File: src/rtl/scan_feeder.sv
// rtl/scan_feeder.sv - serialises one padded block into scan_in chunks clocked by a generated scan_clk
// then holds core enable until the round stage reports completion.
module scan_feeder #(
  parameter int CHUNK_W   = 136,
  parameter int CHUNKS    = 8,
  parameter int SCLK_HALF = 2
) (
  input  logic                        clk,
  input  logic                        reset,
  input  logic                        blk_valid,
  input  logic [CHUNK_W*CHUNKS-1:0]   blk_data,
  output logic                        blk_ready,
  output logic [CHUNK_W-1:0]          scan_in,
  output logic                        scan_clk,
  output logic                        enable,
  input  logic                        core_done,
  output logic                        done
);

  localparam int BLK_W = CHUNK_W * CHUNKS;
  localparam int CNT_W = (CHUNKS > 1) ? $clog2(CHUNKS) : 1;
  localparam int PH_W  = (SCLK_HALF > 1) ? $clog2(SCLK_HALF) : 1;

  localparam logic [CNT_W-1:0] LAST_CHUNK = CNT_W'(CHUNKS - 1);
  localparam logic [PH_W-1:0]  LAST_PHASE = PH_W'(SCLK_HALF - 1);

  localparam logic [1:0] ST_IDLE = 2'd0;
  localparam logic [1:0] ST_LOW  = 2'd1;
  localparam logic [1:0] ST_HIGH = 2'd2;
  localparam logic [1:0] ST_RUN  = 2'd3;

  logic [1:0]       state;
  logic [BLK_W-1:0] shreg;
  logic [CNT_W-1:0] chunk_cnt;
  logic [PH_W-1:0]  phase_cnt;

  always_ff @(posedge clk or negedge reset) begin
    if (!reset) begin
      state     <= ST_IDLE;
      shreg     <= '0;
      chunk_cnt <= '0;
      phase_cnt <= '0;
      blk_ready <= 1'b0;
      scan_in   <= '0;
      scan_clk  <= 1'b0;
      enable    <= 1'b0;
      done      <= 1'b0;
    end else begin
      done <= 1'b0;
      case (state)
        ST_IDLE: begin
          if (blk_valid && blk_ready) begin
            // The first chunk is presented on the same edge that enters LOW.
            shreg     <= blk_data;
            scan_in   <= blk_data[BLK_W-1 -: CHUNK_W];
            chunk_cnt <= '0;
            phase_cnt <= '0;
            blk_ready <= 1'b0;
            state     <= ST_LOW;
          end else begin
            blk_ready <= 1'b1;
          end
        end
        ST_LOW: begin
          if (phase_cnt == LAST_PHASE) begin
            phase_cnt <= '0;
            scan_clk  <= 1'b1;
            state     <= ST_HIGH;
          end else begin
            phase_cnt <= phase_cnt + 1'b1;
          end
        end
        ST_HIGH: begin
          if (phase_cnt == LAST_PHASE) begin
            phase_cnt <= '0;
            scan_clk  <= 1'b0;
            if (chunk_cnt == LAST_CHUNK) begin
              enable <= 1'b1;
              state  <= ST_RUN;
            end else begin
              // Next chunk sits just below the top of the not-yet-shifted register.
              chunk_cnt <= chunk_cnt + 1'b1;
              shreg     <= shreg << CHUNK_W;
              scan_in   <= shreg[BLK_W-CHUNK_W-1 -: CHUNK_W];
              state     <= ST_LOW;
            end
          end else begin
            phase_cnt <= phase_cnt + 1'b1;
          end
        end
        ST_RUN: begin
          if (core_done) begin
            enable    <= 1'b0;
            done      <= 1'b1;
            blk_ready <= 1'b1;
            state     <= ST_IDLE;
          end
        end
        default: state <= ST_IDLE;
      endcase
    end
  end

endmodule

File: config.mk
export PLATFORM = ihp-sg13g2
export DESIGN_NAME = scan_feeder
export DESIGN_NICKNAME = d
export VERILOG_FILES = /design/src/rtl/scan_feeder.sv
export SDC_FILE = /design/constraint.sdc
export NUM_CORES = 2
export LEC_CHECK = 0
export BUFFER_PORTS_ARGS = -buffer_cell sg13g2_buf_2
export CORE_ASPECT_RATIO = 1.5
export CORE_MARGIN = 30
export CORE_UTILIZATION = 39
export CTS_CLUSTER_SIZE = 7
export DETAILED_ROUTE_END_ITERATION = 8
export PLACE_DENSITY_LB_ADDON = 0.05
export SETUP_SLACK_MARGIN = 0.02
export SYNTH_ARGS = -nofsm -noshare
export SYNTH_HDL_FRONTEND = slang
export SYNTH_SLANG_ARGS = --single-unit
File: constraint.sdc
create_clock -name clk -period 2.1 [get_ports clk]
set_input_delay 0 -clock clk [delete_from_list [all_inputs] [get_ports clk]]
set_output_delay 0 -clock clk [all_outputs]
set_load 0.02 [all_outputs]
* Word-level counts from Yosys, hierarchy flattened *
Cells that the tools add are included.

cells by class
  equal/unequal tests = 10
  reductions and logical operators = 14
  $add $sub $neg = 2
  muxes and demuxes = 33

operator list
  operator                                                          number
  952-bit two-way mux                                               3
  952-bit case mux with 2 select lines                              1
  136-bit two-way mux                                               3
  136-bit case mux with 2 select lines                              1
  2-bit != test (second input constant)                             6
  4-bit AND reduction                                               3
  1-bit two-way mux                                                 11
  2-bit two-way mux                                                 5
  2-bit nonzero test                                                5
  3-bit two-way mux                                                 3
  1-bit case mux with 2 select lines                                4
  2-bit case mux with 4 select lines                                1
  3-bit case mux with 2 select lines                                1
  2-bit == test (second input constant)                             2
  2-bit AND reduction                                               2
  3-bit by 1-bit adder with 3-bit output (second input constant)    1
  3-bit == test (second input constant)                             1
  3-bit AND reduction                                               1
  2-bit by 1-bit == test with 1-bit output (second input constant)  1
  2-bit zero test                                                   1
  2-bit OR reduction                                                1
  1-bit adder (second input constant)                               1
  1-bit logical AND                                                 1

storage, ports and cells
  output and inout port bits = 140
  word-level logic and storage cells = 68
  register bits after elaboration = 1,098

* Longest topological paths before layout *
  depth in word-level cells = 4
  depth in mapped cells = 9
  gate-level depth less buffers = 3

* Worst setup path after synthesis *
Ideal clock, no wire load.

  kind = reg-to-reg
  start = register blk_ready
  end = register shreg[305]
  library setup time = 0.122 ns
  stages on the path, launching flop included = 9
  arrival = 1.168 ns
  setup slack = 0.811 ns
  data required time = 1.978 ns
  path through = dfrbpq_1 nand3b_1 buf_4 a221oi_1 buf_8 buf_16 buf_16 buf_16 mux2_1

between the ends
  cells in the longest elaborated chain, start to end = 3

ends and longest elaborated chain
  what                                  line  RTL
  start, declared                       12    output logic blk_ready,
  start signal, assigned                43    blk_ready <= 1'b0;
  start signal, assigned                58    blk_ready <= 1'b0;
  start signal, assigned                61    blk_ready <= 1'b1;
  1-bit logical AND                     52    if (blk_valid && blk_ready) begin
  2-bit != test (no source line)        -
  4-bit AND reduction (no source line)  -
  end signal, assigned                  54    shreg <= blk_data;
  end signal, assigned                  83    shreg <= shreg << CHUNK_W;
  end, declared                         33    logic [BLK_W-1:0] shreg;

Every way passes these cells.
A chain may end at the register's enable or synchronous reset.

* Worst setup path in the final report *
  start = register state[1]
  end = register shreg[381]

between the ends
  cells in the longest elaborated chain, start to end = 3

ends and longest elaborated chain
  what                                                                         line  RTL
  start, declared                                                              32    logic [1:0] state;
  start signal, assigned                                                       39    state <= ST_IDLE;
  start signal, assigned                                                       59    state <= ST_LOW;
  start signal, assigned                                                       68    state <= ST_HIGH;
  2-bit == test / 2-bit zero test (equally long branches)                      50    case (state)
  2-bit != test (no source line) / 2-bit nonzero test (equally long branches)  -
  4-bit AND reduction (no source line)                                         -

Parallel ways exist; a longest one is shown, timed or not.

==> impl_results.md <==
- Xor and xnor area share after synthesis: 0
- Area grow syn2layout: 38.9%
- Num rows: 163
- Post-route ant nets: 0
- Tot GR Track Use: 0.111
- First DRT Iteration DRCs: 1899
- WL Metal3: 137 mm
- Minimum clock period: 1.89 ns
- Netlist cell types: 24
- Root Buffer: buf_16
- R2R Path End: shreg[381]
- Slew HR: 0.869
- Yosys reg bits: 1098
- Hold WC Path Type: in2reg
- Hold depth: 4
- Pwr Density: just over 700 mW/mm^2
- Area of the mapped netlist: 0.0988 sq mm
- Wl on Metal2: around 140 mm
- Pin count of the biggest net entering global routing: 17
- Final period util: 0.898
- Worst Tran Pin Value: 0.328 ns
- Critical Path RT: ~2.4 ns
- Detailed placement HPWL: 224 mm
- Compound-gate portion of the synthesized area: 0.0142
- DRC errors left: 0
- Worst-skew pair later-pin latency: 0.43 ns
- CTS tree: built
- Fill count: 12600
- Worst VDD drop: ~0.013 V
- Initial Util: 0.391
- Post-synthesis simple-gate area fraction: 0.0197
- Synth top cells by count: mux2_1 (1905), dfrbpq_1 (1098), inv_1 (143), nand3b_1 (138), o21ai_1 (138)
- DIE AREA: 0.319 sq mm
- Wirelength per Cell: 42.0 um
- Reg clk slew, reported paths: roughly 0.020 ns
- Top cells by area, synth: dfrbpq_1 (54%), mux2_1 (35%), buf_16 (3.9%)
- Main combinational cell family by area after synthesis: multiplexers
- Max Cap Viol: 0
- Fin. max-slew vios: 0
- Syn Inst Count: 3734
- Top Metal Used: Metal5
- Core Area: ~0.25 sq mm
- Nets: approximately 7800
- Finished Layout Cells: 6724
- CP Max Fanout: 8
- # H-tree levels: 5
- Top-area cell type share of the netlist area: 0.544
- F_max: 530 MHz
- Arr. time, crit path: 2.20 ns
- Crit. End Element: register
- Worst hold start: blk_data[78]
- Clock skew: 0.0101 ns
- Mapped Nets: between 4000 and 5000
- Die Wd: 471 um
- First-pass DRT Iterations: 5
- Setup slack, reg-to-reg: 0.21 ns
- Average cell area after synthesis: 26.5 sq um
- Setup CP Type: reg2reg
- Final Hold Viols: 0
- Failing checks: fanout limit
- Vias per cell: 5.88
- Maximum root-to-sink buffer count: 4
- Post-DP Area: 0.109 sq mm
- Most frequent cell after synthesis: mux2_1
- Post-route cell area: roughly 0.14 sq mm
- Routability cong.: 0.630
- Crit path launch type: register
- Worst r2r src: state[1]
- Setup Viol. Count Final: 0
- Die height: about 680 um
- Routed wire length: approximately 280 mm
- Reg2reg path depth: 8
- Aggregate global routing overflow: 0
- Worst hold slack: 0.128 ns
- First-pass GRT wire length: about 390 mm
- Number of global-route vias before repair: 44600
- Tapcells: 0
- Max-fanout violation count: 2
- Outcome: complete, but fails checks
- Area of the multi-input gates: 0.0379 sq mm
- Total CTS buffers: 206
- Yosys warnings: 1
- Cells after DPL: between 5000 and 6000
- RSZ-0062 raised after global routing: false
- Metal4 wire length: around 7 mm
- Via count: 39500
- Leading register cell type out of synthesis: dfrbpq_1
- Tot Pwr: 99.0 mW
- CTS Sinks: roughly 1100
- Hold Path End: shreg[78]
- Largest area contributor in the netlist: dfrbpq_1
- Buffers on Ports: 1231
- Number of antenna violations at the first check in global routing: 2
- Fraction of layout instances using a drive strength above 1: 0.232
- Ports: 1232
- Total leakage power: approximately 8600 nW
- Setup TNS: 0 ns
- Multiplexer share of the synthesized area: 0.350
- Sequential area share after synthesis: 0.544
- FF/Latch Area: 0.0538 sq mm
[flip-flops by register name (all words and copies together), names as in the netlist]
| name | cells |
|---|---|
| state | 2 |
| phase_cnt | 1 |
| scan_in | 136 |
| blk_ready | 1 |
| done | 1 |
| scan_clk | 1 |
| shreg | 952 |
| enable | 1 |
| chunk_cnt | 3 |
[worst max-delay path, cell delays in order (launching register included)]
cell and delay, ns:
dfrbpq_1 0.22, nand3b_1 0.23, a221oi_1 0.23, buf_2 0.21, buf_8 0.13, buf_8 0.07
buf_1 0.20, buf_1 0.26, mux2_1 0.21
[layer usage]
layer | up-vias | GRT usage
Metal5 | - | 0
Metal2 | 18600 | 0.248
Metal1 | 20300 | -
Metal4 | 8 | 0.00610
Metal3 | 648 | 0.196
[worst max path at each step]
stage               startpoint            to  slack [ns]  depth (start not counted)
floorplan            blk_ready    shreg[305]        0.81                          8
global placement      state[1]    scan_in[7]        0.30                          7
detailed placement    state[0]    shreg[231]        0.03                          9
CTS                   state[0]   scan_in[91]        0.04                          9
global route          state[1]  scan_in[105]        0.04                          8
finish                state[1]    shreg[381]        0.21                          8
[placed cells by master, fill, tap and decap left out, drive strengths merged]
master and n:
a22oi 3, dfrbpq 1098, and2 2, nor2 4
nand4 1, a21oi 7, nand2b 5, inv 144
and3 1, o21ai 138, nand3b 138, a221oi 1
antennanp 2, or2 1, dlygate4sd3 1128, nor2b 3
nand3 1, nand2 4, buf 2135, a21o 3
mux2 1905
[cell families after synthesis]
family | count (synthesis)
simple gates | 160
buf+inv | 419
mux | 1905
flops | 1098
compound gates | 152
[power breakdown]
| group | internal, mW | switching [mW] |
|---|---|---|
| clock | 14.5 | 6.92 |
| sequential | 43.0 | 3.68 |
| combinational | 19.3 | 11.6 |
| total | 76.8 | 22.2 |
[timing repair]
item                        CTS  global route
setup buffers                 0             1
hold endpoints to repair   1097             9
setup endpoints to repair     0            43
resized for setup             0             2
hold buffers               1119             9
[per-stage QoR]
stage	setup WS [ns]	util
global placement	0.305	0.432
global route	0.0381	0.543
detailed placement	0.0308	0.432
finish	0.214	0.543
floorplan	0.811	-
CTS	0.0448	0.542
[cell type report]
type                    count  share of cell area
diodes                      2           0.0000793
clock buffers             209              0.0691
clock inverters             1           0.0000397
inverters                 143             0.00567
multi-input cells        2217               0.276
flip-flops and latches   1098               0.392
repair buffers           3054               0.257
No activity file was read; power rests on OpenSTA's default activity.
